File: config.mk
export PLATFORM = ihp-sg13g2
export DESIGN_NAME = bpsk_phase_sequencer
export DESIGN_NICKNAME = d
export VERILOG_FILES = /design/src/rtl/bpsk_phase_sequencer.sv
export SDC_FILE = /design/constraint.sdc
export NUM_CORES = 1
export LEC_CHECK = 0
export BUFFER_PORTS_ARGS = -buffer_cell sg13g2_buf_4
export CORE_ASPECT_RATIO = 0.75
export CORE_UTILIZATION = 35
export DETAILED_ROUTE_END_ITERATION = 16
export GPL_ROUTABILITY_DRIVEN = 1
export MAX_ROUTING_LAYER = Metal4
export SLEW_MARGIN = 5
export SYNTH_ARGS = -nofsm -noshare
export SYNTH_HDL_FRONTEND = slang
export SYNTH_SLANG_ARGS = --single-unit
File: constraint.sdc
create_clock -name clk -period 2.35 [get_ports clk]
set_clock_uncertainty 0.1 [all_clocks]
set_input_delay 0 -clock clk [delete_from_list [all_inputs] [get_ports clk]]
set_output_delay 0 -clock clk [all_outputs]
set_load 0.05 [all_outputs]
File: src/rtl/bpsk_phase_sequencer.sv
// rtl/bpsk_phase_sequencer.sv - BPSK carrier phase sequencer driving a sine table phase input
// Optional differential encoding is enabled by defining BPSK_DIFF_EN.
module bpsk_phase_sequencer #(
  parameter int DATA_WIDTH         = 16,
  parameter int SINE_RESOLUTION    = 256,
  parameter int SAMPLES_PER_SYMBOL = 4
) (
  input  logic                  clk,
  input  logic                  rst,
  input  logic                  bit_valid,
  input  logic                  bit_data,
  output logic                  bit_ready,
  input  logic [DATA_WIDTH-1:0] phase_step,
  output logic [DATA_WIDTH-1:0] phase,
  output logic                  phase_valid,
  output logic                  symbol_start,
  output logic                  underrun,
  output logic                  busy
);
  localparam int CW = (SAMPLES_PER_SYMBOL > 1) ? $clog2(SAMPLES_PER_SYMBOL) : 1;
  localparam logic [DATA_WIDTH:0] PERIOD = (DATA_WIDTH+1)'(2 * SINE_RESOLUTION);
  localparam logic [DATA_WIDTH:0] HALF   = (DATA_WIDTH+1)'(SINE_RESOLUTION);
  localparam logic [CW-1:0]       LAST   = CW'(SAMPLES_PER_SYMBOL - 1);

  typedef enum logic {IDLE = 1'b0, RUN = 1'b1} state_t;

  state_t                state;
  logic [DATA_WIDTH-1:0] acc;
  logic [DATA_WIDTH-1:0] step;
  logic [CW-1:0]         sample_cnt;
  logic                  inv;
  logic                  armed;
  logic                  accept;
  logic                  inv_new;
  logic [DATA_WIDTH:0]   acc_sum;
  logic [DATA_WIDTH:0]   ofs_sum;
  logic [DATA_WIDTH-1:0] acc_next;
  logic [DATA_WIDTH-1:0] phase_next;
  logic [DATA_WIDTH-1:0] step_clamped;

  // armed keeps bit_ready low while reset is held and for the cycle it is released in
  assign bit_ready = armed & ((state == IDLE) | (sample_cnt == LAST));
  assign accept    = bit_valid & bit_ready;
  assign busy      = (state == RUN);

  always_comb begin
    acc_sum      = {1'b0, acc} + {1'b0, step};
    acc_next     = DATA_WIDTH'((acc_sum >= PERIOD) ? acc_sum - PERIOD : acc_sum);
    ofs_sum      = {1'b0, acc} + (inv ? HALF : '0);
    phase_next   = DATA_WIDTH'((ofs_sum >= PERIOD) ? ofs_sum - PERIOD : ofs_sum);
    step_clamped = ({1'b0, phase_step} >= PERIOD) ? PERIOD[DATA_WIDTH-1:0] - 1'b1 : phase_step;
  end

`ifdef BPSK_DIFF_EN
  logic inv_prev;

  assign inv_new = inv_prev ^ bit_data;

  always_ff @(posedge clk or posedge rst) begin
    if (rst) begin
      inv_prev <= 1'b0;
    end else if (accept) begin
      inv_prev <= inv_new;
    end
  end
`else
  assign inv_new = bit_data;
`endif

  always_ff @(posedge clk or posedge rst) begin
    if (rst) begin
      state        <= IDLE;
      acc          <= '0;
      step         <= '0;
      sample_cnt   <= '0;
      inv          <= 1'b0;
      armed        <= 1'b0;
      phase        <= '0;
      phase_valid  <= 1'b0;
      symbol_start <= 1'b0;
      underrun     <= 1'b0;
    end else begin
      armed        <= 1'b1;
      phase        <= '0;
      phase_valid  <= 1'b0;
      symbol_start <= 1'b0;
      // last sample still on the output while the FSM already sits in IDLE
      underrun     <= (state == IDLE) & phase_valid;
      if (accept) begin
        step <= step_clamped;
        inv  <= inv_new;
      end
      case (state)
        IDLE: begin
          if (accept) begin
            acc        <= '0;
            sample_cnt <= '0;
            state      <= RUN;
          end
        end
        RUN: begin
          phase        <= phase_next;
          phase_valid  <= 1'b1;
          symbol_start <= (sample_cnt == '0);
          acc          <= acc_next;
          if (sample_cnt == LAST) begin
            sample_cnt <= '0;
            if (!accept) begin
              state <= IDLE;
            end
          end else begin
            sample_cnt <= sample_cnt + 1'b1;
          end
        end
        default: state <= IDLE;
      endcase
    end
  end

endmodule
### Yosys cells after proc, flatten, opt, wreduce, memory -nomap -nowiden

Index checks and enable logic that the tools add are counted.

| storage, ports and cells | value |
|---|---|
| register bits | 56 |
| input bits | 20 |
| output and inout bits | 21 |
| logic and storage cells | 41 |

| operators by class | value |
|---|---|
| add/sub/neg operators | 5 |
| $lt $le $gt $ge | 3 |
| equal/unequal tests | 2 |
| multiplexer cells | 15 |
| bitwise logic cells | 5 |
| reductions and logical operators | 1 |

Operators with widths:

| operator | number |
|---|---|
| $mux W16 | 5 |
| $ge A17 B10 Y1 const B | 2 |
| $pmux W16 S2 | 1 |
| $sub A16 B10 Y16 const B | 2 |
| $add A16 B16 Y17 | 1 |
| $add A16 B9 Y17 | 1 |
| $ge A16 B10 Y1 const B | 1 |
| $mux W9 | 1 |
| $mux W1 | 4 |
| $mux W2 | 2 |
| $pmux W2 S2 | 1 |
| $and A1 B1 Y1 | 3 |
| $add A2 B1 Y2 const B | 1 |
| $eq A2 B2 Y1 const B | 1 |
| $logic_not A2 Y1 | 1 |
| $ne A2 B2 Y1 const B | 1 |
| $pmux W1 S2 | 1 |
| $not A1 Y1 | 1 |
| $or A1 B1 Y1 | 1 |

### Depth between registers and ports, before layout

Gate-level depths: netlist of run 1.

| depth | value |
|---|---|
| depth in word-level cells | 7 |
| depth in mapped cells | 8 |
| mapped depth without buffers | 8 |

### Worst setup path after synthesis of run 1

OpenSTA, ideal clock, no wires.

| timing path | value |
|---|---|
| kind | register to register |
| from | reg state, in the netlist busy |
| to | reg step[1] |
| setup time | 0.126 ns |
| data arrival time | 1.455 ns |
| required time | 2.124 ns |
| slack | 0.669 ns |
| stages on the path, launching flop included | 9 |
| path buffers | 2 |
| clock period less this slack | 1.681 ns |
| cells stage by stage | dfrbpq_1 -> buf_1 -> inv_1 -> a21oi_1 -> nor2b_1 -> nand2_1 -> buf_1 -> nor3_1 -> a21oi_1 |

| between the ends | value |
|---|---|
| cells in the longest elaborated chain, start to end | 4 |

Ends and longest elaborated chain:

| item | RTL line | text |
|---|---|---|
| start, declared | 27 | `state_t state;` |
| start signal, assigned | 72 | `state <= IDLE;` |
| start signal, assigned | 98 | `state <= RUN;` |
| start signal, assigned | 109 | `state <= IDLE;` |
| $not A1 Y1 | n/a |  |
| $or A1 B1 Y1 | 42 | `assign bit_ready = armed & ((state == IDLE) \| (sample_cnt == LAST));` |
| $and A1 B1 Y1 | 42 |  |
| via bit_ready | 12 | `output logic bit_ready,` |
| $and A1 B1 Y1 | 43 | `assign accept = bit_valid & bit_ready;` |
| end signal, assigned | 90 | `step <= step_clamped;` |
| end, declared | 29 | `logic [DATA_WIDTH-1:0] step;` |

The timed path passes the listed nets, and every way through them passes these cells.
A chain may end at the register's enable or synchronous reset.

### Worst setup path after layout of run 1

| timing path | value |
|---|---|
| from | reg step[2] |
| to | reg acc[14] |

| between the ends | value |
|---|---|
| cells in the longest elaborated chain, start to end | 4 |
| elaborated cells on any way between the ends | 5 |
| classes of those cells | add/sub: 2; order compare: 1; mux: 2 |

Ends and longest elaborated chain:

| item | RTL line | text |
|---|---|---|
| $add A16 B16 Y17 * | 47 | `acc_sum = {1'b0, acc} + {1'b0, step};` |
| $sub A16 B10 Y16 / $ge A17 B10 Y1 (equally long branches) | 48 | `acc_next = DATA_WIDTH'((acc_sum >= PERIOD) ? acc_sum - PERIOD : acc_sum);` |
| $mux W16 * | 48 |  |
| $pmux W16 S2 * | 93 | `case (state)` |
| end signal, assigned | 105 | `acc <= acc_next;` |
| end, declared | 28 | `logic [DATA_WIDTH-1:0] acc;` |

Every way passes the cells marked *; elsewhere a longest branch is shown, timed or not.

==> summary.txt, run 1 <==
WHS Endpoint -> step[7]
Yosys warning count -> 1
grt Metal3 use -> 0.0869
Fin Setup TNS -> 0 ns
Crit. End Element -> flop
drt first pass iters -> 4
IO Count -> 41
GR Util Metal2 -> 0.110
Req. time, crit path -> 2.37 ns
dpl cell area -> 5030 µm²
fmax -> 0.548 GHz
GR peak layer -> Metal2
Final Cycle Share -> 0.777
Synth Cell Area -> 4340 µm²
vias in the first global route -> 2098
Max clock buf depth -> 2
H-tree depth -> 3
RSZ-0062 raised after global routing -> false
CTS tree -> built
initial drt markers -> 105
syn_nets -> 271
Placer Congestion -> 0.669
post-synthesis xor/xnor area fraction -> 0.0501
max cap viols -> 0
worst skew pair latency -> 0.24 ns
Static Leak -> 452 nW
hold path depth -> 6
Vias per Instance -> 5.82
max-fanout violation count -> 0
final hold slack -> 0.131 ns
core footprint -> 12100 µm²
Diodes inserted -> 0
root buffer cell -> buf_4
Crit Reg-Reg Endpoint -> acc[14]
total power -> 2.88 mW
dpl ws -> 0.589 ns
Metal3 wire length -> 3730 µm
post-synthesis compound-gate area fraction -> 0.139
setup slack, reg-to-reg -> 0.52 ns
DRC viols -> 0
Final Instance Area -> 5460 µm²
pwr dens -> 528 nW/µm²
Synth Area per Inst -> 17.3 µm²
simple-gate share of the synthesized area -> 0.209
number of buffers created by CTS -> 9
first-pass GRT wire length -> 12200 µm
synth top area cells -> dfrbpq_1 (55%), nor3_1 (5.2%), a21oi_1 (4.2%)
Die Height -> 131 µm
setup violators final -> 0
CP Launch Type -> flop
crit path time final -> 1.83 ns
Final Max Tran Viols -> 0
worst rel slew slack -> 0.831
post_cts resized -> 0
number of port buffers -> 40
Tap Count -> 0
largest net degree at the start of global routing -> 9
Layout Area Growth over Synthesis -> 25.6%
clock tree sinks -> 49
Final Hold Vio Count -> 0
CP max FO -> 7
# Post-CTS Setup Buffers -> 0
initial antenna violation count -> 0
Cell Rows -> 25
full die area -> 21500 µm²
Total GRT Usage -> 0.0675
Worst-Margin Slew -> 0.425 ns
HPWL reported at the end of detailed placement -> 5730 µm
Initial Util -> 0.359
Synth top area share -> 0.553
vias -> 1961
Synth area leader -> dfrbpq_1
post-DR wirelength/cell -> 22.1 µm
most frequent cells in the layout -> dfrbpq_1 (49), buf_4 (49), nor3_1 (25)
Synth cell types -> 29
critical path type -> reg2reg
Die W -> 164 µm
grt total ovfl -> 0
Worst Hold Launch -> phase_step[9]
register area share after synthesis -> 0.553
ratio of cells with drive above 1 in the final layout -> 0.157
Fillers -> 709
Metal2 Wirelength -> 3650 µm
multiplexer area fraction after synthesis -> 0.0167
RR Startpoint -> step[2]
# nets final -> 352
cells after synthesis -> 251
Setup WS post-layout -> 0.525 ns
WL final -> 7450 µm
Min-Delay Path Class -> in2reg
remaining antenna violation count -> 0
Worst Path Arrival -> 1.84 ns
Peak VDD IR -> 10300 µV
largest family of logic cells by synthesized area -> simple AND/OR/NAND/NOR gates
Clock Pin Slew Worst Setup and Hold Paths -> 0.06 ns
status -> finished clean
Seq cells post-synth -> 49
Worst Reg-to-Reg Cells -> 8
Metal4 global-route usage -> 0
routed wl Metal4 -> 68 µm
[what timing repair did]
| action | 4_1_cts | 5_1_grt |
|---|---|---|
| setup endpoints to repair | 0 | 0 |
| hold buffers | 16 | 0 |
| hold endpoints to repair | 13 | 0 |
[layout make-up]
cell class,count,area [µm²],share of cell area
tie cells,1,7.26,0.00133
flip-flops and latches,49,2400,0.440
clock inverters,7,38.1,0.00698
repair buffers,76,987,0.181
inverters,17,92.5,0.0170
clock buffers,9,131,0.0239
multi-input cells,178,1800,0.330
[sequential cells by signal (all words and copies together), names as in the netlist]
| signal | cells |
|---|---|
| acc | 16 |
| phase | 16 |
| step | 9 |
| sample_cnt | 2 |
| armed | 1 |
| busy | 1 |
| inv | 1 |
| phase_valid | 1 |
| symbol_start | 1 |
| underrun | 1 |
[metrics by stage]
step	util	cells
after CTS	0.450	337
after floorplan	-	251
final	0.450	337
after detailed placement	0.415	305
after global placement	0.415	305
after global routing	0.450	337
[synth_stat cells]
| cell type | n |
|---|---|
| nor4_2 | 1 |
| nand2_1 | 21 |
| tiehi | 1 |
| nor3_2 | 1 |
| nand3_1 | 8 |
| a21oi_2 | 1 |
| dfrbpq_1 | 49 |
| o21ai_1 | 19 |
| nand3b_1 | 2 |
| a221oi_1 | 4 |
| nor4_1 | 1 |
| a22oi_1 | 1 |
| xnor2_1 | 11 |
| nor3_1 | 25 |
| inv_1 | 17 |
| and4_1 | 1 |
| a21o_1 | 13 |
| mux2_1 | 4 |
| or3_2 | 1 |
| nand2b_1 | 4 |
| or2_1 | 5 |
| a21oi_1 | 20 |
| nor2b_1 | 3 |
| and2_1 | 11 |
| nor2_1 | 13 |
| buf_1 | 6 |
| xor2_1 | 4 |
| nand4_1 | 1 |
| and3_1 | 3 |
[power by group]
| group | switching, mW | internal (mW) |
|---|---|---|
| clock | 0.182 | 0.150 |
| combinational | 0.593 | 0.414 |
| sequential | 0.111 | 1.43 |
[logic make-up (layout without fill, tap and decap cells)]
family	after synthesis	after routing
muxes	4	4
and+or+nand+nor	101	101
other	1	1
buffers and inverters	23	109
DFF	49	49
xor gates and xnor gates	15	15
AOI/OAI and AO/OA	58	58
[layer usage]
layer | vias up | part of all wire
Metal5 | - | 0
Metal4 | 0 | 0.0091
Metal3 | 14 | 0.50
Metal2 | 880 | 0.49
Metal1 | 1067 | -
[how the worst max path moves through the flow]
stage / from / endpoint / slack (ns) / depth (start not counted)
after floorplan: busy / step[1] / 0.67 / 8
after global placement: step[2] / acc[14] / 0.64 / 8
after detailed placement: step[2] / acc[14] / 0.59 / 8
after CTS: busy / step[1] / 0.56 / 9
after global routing: step[2] / acc[13] / 0.34 / 8
final: step[2] / acc[14] / 0.52 / 8
[worst max-delay path, stage by stage (launching register included)]
cell      delay (ns)
dfrbpq_1        0.22
or2_1           0.15
nand3b_1        0.06
nand4_1         0.15
a221oi_1        0.26
nor3_1          0.12
nor4_2          0.32
nand3b_1        0.16
mux2_1          0.15
No activity file was read; power rests on OpenSTA's default activity.
==> run 2: changes to the inputs <==
==> constraint.sdc (replaced) <==
create_clock -name clk -period 1.8 [get_ports clk]
set_clock_uncertainty 0.1 [all_clocks]
set_input_delay 0 -clock clk [delete_from_list [all_inputs] [get_ports clk]]
set_output_delay 0 -clock clk [all_outputs]
set_load 0.05 [all_outputs]
==> summary.txt, run 2 (same netlist as run 1, synthesis figures left out) <==
critical path type -> reg2reg
Vias per Instance -> 5.90
number of buffers created by CTS -> 9
register share of total power -> 0.527
Diodes inserted -> 0
Sw Share -> 0.312
switching pwr -> 1.19 mW
vias -> 2030
first-pass GRT wire length -> 12500 µm
Clock Pin Slew Worst Setup and Hold Paths -> 0.06 ns
max cap viols -> 0
Worst Reg-to-Reg Cells -> 9
full die area -> 21500 µm²
vias in the first global route -> 2094
RR Startpoint -> step[2]
# nets final -> 359
dpl ws -> 0.0273 ns
CP Launch Type -> flop
post-DR wirelength/cell -> 22.7 µm
Initial Util -> 0.359
internal cell power -> 2.62 mW
Die Height -> 131 µm
HPWL reported at the end of detailed placement -> 5830 µm
Static Leak -> 446 nW
WL final -> 7810 µm
status -> finished clean
Total GRT Usage -> 0.0695
most frequent cells in the layout -> dfrbpq_1 (49), buf_4 (49), buf_1 (26)
number of port buffers -> 40
pwr dens -> 692 nW/µm²
largest net degree at the start of global routing -> 9
Max clock buf depth -> 2
Min-Delay Path Class -> in2async
clock tree sinks -> 49
worst skew pair latency -> 0.24 ns
drt first pass iters -> 4
Placer Congestion -> 0.668
worst rel slew slack -> 0.854
dpl cell area -> 5030 µm²
CTS tree -> built
Crit Reg-Reg Endpoint -> acc[14]
ratio of cells with drive above 1 in the final layout -> 0.163
clock power share -> 0.117
DRC viols -> 0
Crit. End Element -> flop
initial drt markers -> 109
max-fanout violation count -> 0
final hold slack -> 0.0164 ns
Req. time, crit path -> 1.83 ns
Die W -> 164 µm
Peak VDD IR -> 6150 µV
grt total ovfl -> 0
Tap Count -> 0
IO Count -> 41
top flop regs -> acc: 16 flops, phase: 16 flops, step: 9 flops
Final Max Tran Viols -> 0
Worst Path Arrival -> 1.72 ns
setup violators final -> 0
core footprint -> 12100 µm²
Final Hold Vio Count -> 0
Fin Setup TNS -> 0 ns
Core Util, Final -> 0.455
Worst-Margin Slew -> 0.367 ns
remaining antenna violation count -> 0
Cell Rows -> 25
crit path time final -> 1.69 ns
Final Cycle Share -> 0.939
Comb power frac -> 0.356
RSZ-0062 raised after global routing -> true
initial antenna violation count -> 0
H-tree depth -> 3
Setup WS post-layout -> 0.110 ns
fmax -> 0.592 GHz
root buffer cell -> buf_4
setup slack, reg-to-reg -> 0.11 ns
Final Instance Area -> 5500 µm²
Layout Area Growth over Synthesis -> 26.7%
CP max FO -> 7
run 2: cell count changes in the layout (fill, tap and decap cells not counted):
cell / before / now
dlygate4sd3_1: 16 / 15
buf_2: 0 / 2
nand2_2: 0 / 1
buf_1: 20 / 26
nand2_1: 21 / 20
run 2: stage by stage:
stage,power (mW),cells
finish,3.81,344
global route,4.00,344
global placement,3.33,305
CTS,3.82,336
detailed placement,3.35,305
floorplan,2.91,251
run 2: worst max path at each step:
stage | startpoint | to | slack, ns | cells after the start
global placement | step[2] | acc[14] | 0.09 | 8
CTS | step[0] | acc[14] | 0.005 | 8
global route | step[2] | acc[14] | -0.008 | 9
floorplan | busy | step[1] | 0.12 | 8
finish | step[2] | acc[14] | 0.11 | 9
detailed placement | step[0] | acc[14] | 0.03 | 8
run 2: final cells by class:
cell class	count	area (µm²)
multi-input cells	178	1800
inverters	17	92.5
repair buffers	83	1030
tie cells	1	7.26
flip-flops and latches	49	2400
fillers	732	6610
clock inverters	7	38.1
clock buffers	9	131
run 2: layer usage:
layer | GRT usage | wire length (µm) | vias up
Metal3 | 0.0889 | 3860 | 31
Metal1 | - | - | 1087
Metal4 | 0 | 165 | 0
Metal2 | 0.114 | 3790 | 912
Metal5 | - | 0 | -
run 2: repair_timing:
item                                   4_1_cts  5_1_grt
endpoints found under the hold margin       12        0
gates resized for setup                      0        1
setup endpoints to repair                    0       10
hold buffers                                15        0
setup buffers                                0        8
run 2: critical path, cell delays in order, from the launching register on:
cell	delay [ns]
dfrbpq_1	0.22
or2_1	0.15
nand3b_1	0.07
nand4_1	0.14
a221oi_1	0.24
nor3_1	0.12
nor4_2	0.14
buf_2	0.14
nand3b_1	0.12
mux2_1	0.15
run 2: power groups by stage:
stage	Combinational (mW)	Clock, mW	Sequential [mW]
after floorplan	0.624	0	2.29
after global placement	1.31	0	2.02
after detailed placement	1.32	0	2.03
after CTS	1.35	0.462	2.01
after global routing	1.47	0.495	2.03
final	1.35	0.447	2.01
==> run 3: changes to the inputs <==
--- a/config.mk
+++ b/config.mk
@@ -10,6 +10,7 @@
 export CORE_UTILIZATION = 35
 export DETAILED_ROUTE_END_ITERATION = 16
 export GPL_ROUTABILITY_DRIVEN = 1
+export GPL_TIMING_DRIVEN = 0
 export MAX_ROUTING_LAYER = Metal4
 export SLEW_MARGIN = 5
 export SYNTH_ARGS = -nofsm -noshare
==> constraint.sdc (replaced) <==
create_clock -name clk -period 1.5 [get_ports clk]
set_clock_uncertainty 0.1 [all_clocks]
set_input_delay 0 -clock clk [delete_from_list [all_inputs] [get_ports clk]]
set_output_delay 0 -clock clk [all_outputs]
set_load 0.05 [all_outputs]
==> summary.txt, run 3 (same netlist as run 1, synthesis figures left out) <==
status -> finished, violations left
failing checks -> setup timing
pwr dens -> 835 nW/µm²
number of port buffers -> 40
WP depth -> 10
Fin Setup TNS -> -1.01 ns
IO Count -> 41
Worst Path Arrival -> 1.70 ns
dpl ws -> -0.319 ns
Clock Pin Slew Worst Setup and Hold Paths -> 0.05 ns
RSZ-0062 raised after global routing -> true
DRC viols -> 0
most frequent cells in the layout -> buf_4 (50), dfrbpq_1 (44), buf_1 (26)
Max clock buf depth -> 2
critical path type -> reg2reg
first-pass GRT wire length -> 13400 µm
Static Leak -> 443 nW
routed wl Metal4 -> 183 µm
crit path time final -> 1.68 ns
Die W -> 164 µm
final hold slack -> 0.0774 ns
root buffer cell -> buf_4
CP bufs+invs -> 2
slowest stage delay, CP -> 0.21 ns
drt first pass iters -> 4
top flop regs -> acc: 16 flops, phase: 16 flops, step: 9 flops
Metal2 Wirelength -> 4070 µm
most used cell along the critical path -> nand3b_1
largest net degree at the start of global routing -> 9
ratio of cells with drive above 1 in the final layout -> 0.210
worst skew pair latency -> 0.24 ns
WL final -> 8550 µm
Metal3 wire length -> 4290 µm
Req. time, crit path -> 1.52 ns
Fillers -> 707
Placer Congestion -> 0.660
Cell Rows -> 25
Critical Path, Cell by Cell -> a21oi_2 > nand3b_1 > nand4_1 > a221oi_1 > buf_2 > nor3_2 > nor4_2 > buf_8 > nand3b_1 > mux2_1
CP max-delay cell -> dfrbpq_2
Setup WS post-layout -> -0.176 ns
Final Hold Vio Count -> 0
Total GRT Usage -> 0.0764
CP Launch Type -> flop
max cap viols -> 0
worst rel slew slack -> 0.850
dpl cell area -> 5050 µm²
most common cell after layout, fill and taps aside -> buf_4
# nets final -> 368
Final Max Tran Viols -> 0
Peak VDD IR -> 17500 µV
Core Util, Final -> 0.465
Crit. End Element -> flop
Die Height -> 131 µm
grt total ovfl -> 0
Worst-Margin Slew -> 0.377 ns
Diodes inserted -> 0
CP top delay family -> simple AND/OR/NAND/NOR gates
fmax -> 0.597 GHz
Tap Count -> 0
clock tree sinks -> 49
Final Cycle Share -> 1.12
remaining antenna violation count -> 0
H-tree depth -> 3
Final Instance Area -> 5640 µm²
post-DR wirelength/cell -> 24.2 µm
initial drt markers -> 134
Initial Util -> 0.359
Min-Delay Path Class -> in2async
max-fanout violation count -> 0
HPWL reported at the end of detailed placement -> 6260 µm
Layout Area Growth over Synthesis -> 29.8%
full die area -> 21500 µm²
core footprint -> 12100 µm²
setup violators final -> 9
vias in the first global route -> 2168
vias -> 2086
initial antenna violation count -> 0
Vias per Instance -> 5.91
CP max FO -> 6
CTS tree -> built
number of buffers created by CTS -> 9
Worst Reg-to-Reg Cells -> 10
-- run 3: cell count changes in the layout (fill, tap and decap cells not counted), moves of 2 or more --
cell and delta:
nor3_2 +2, buf_2 +7, dfrbpq_2 +5, nor3_1 -2, dfrbpq_1 -5
-- run 3: final timing paths --
kind                                  to   startpoint  slack (ns)
worst max-delay path             acc[14]       acc[0]       -0.18
worst min register to register  underrun  phase_valid        0.18
worst min-delay path            phase[8]          rst        0.08
min in group clk                underrun  phase_valid        0.18
worst max register to register   acc[14]       acc[0]       -0.18
max in group asynchronous        step[3]          rst        0.63
-- run 3: timing repair --
action                     4_1_cts  5_1_grt
setup endpoints to repair       19       24
pin swaps                        8        8
resized for setup               10        5
hold buffers                    15        0
setup buffers                    9        7
cloned                           0        0
hold endpoints to repair        11        0
-- run 3: power by group --
group          internal, mW  switching (mW)
clock network         0.235           0.292
registers              2.25           0.183
logic                 0.742            1.01
total                  3.23            1.48
-- run 3: cell type report --
| type | count | area, µm² | share of cell area |
|---|---|---|---|
| plain buffers | 5 | 38.1 | 0.00676 |
| clock buffers | 9 | 131 | 0.0232 |
| clock inverters | 7 | 38.1 | 0.00676 |
| inverters | 17 | 92.5 | 0.0164 |
| multi-input cells | 178 | 1830 | 0.324 |
| flip-flops and latches | 49 | 2410 | 0.427 |
| tie cells | 1 | 7.26 | 0.00129 |
| repair buffers | 87 | 1100 | 0.194 |
-- run 3: per-stage QoR --
stage	std cells	power, mW
global route	353	4.97
CTS	347	4.68
global placement	291	3.99
floorplan	251	3.50
detailed placement	307	4.06
finish	353	4.71
-- run 3: worst reg2reg max path, stage by stage, from the launching register on --
cell and delay, ns:
dfrbpq_2 0.21, a21oi_2 0.08, nand3b_1 0.10, nand4_1 0.18, a221oi_1 0.18, buf_2 0.13
nor3_2 0.05, nor4_2 0.17, buf_8 0.12, nand3b_1 0.09, mux2_1 0.15
-- run 3: metal layers --
metal	vias to the layer above	track usage	share of wire
Metal4	0	0.00105	0.021
Metal5	-	-	0
Metal2	958	0.123	0.48
Metal1	1096	-	-
Metal3	32	0.0991	0.50
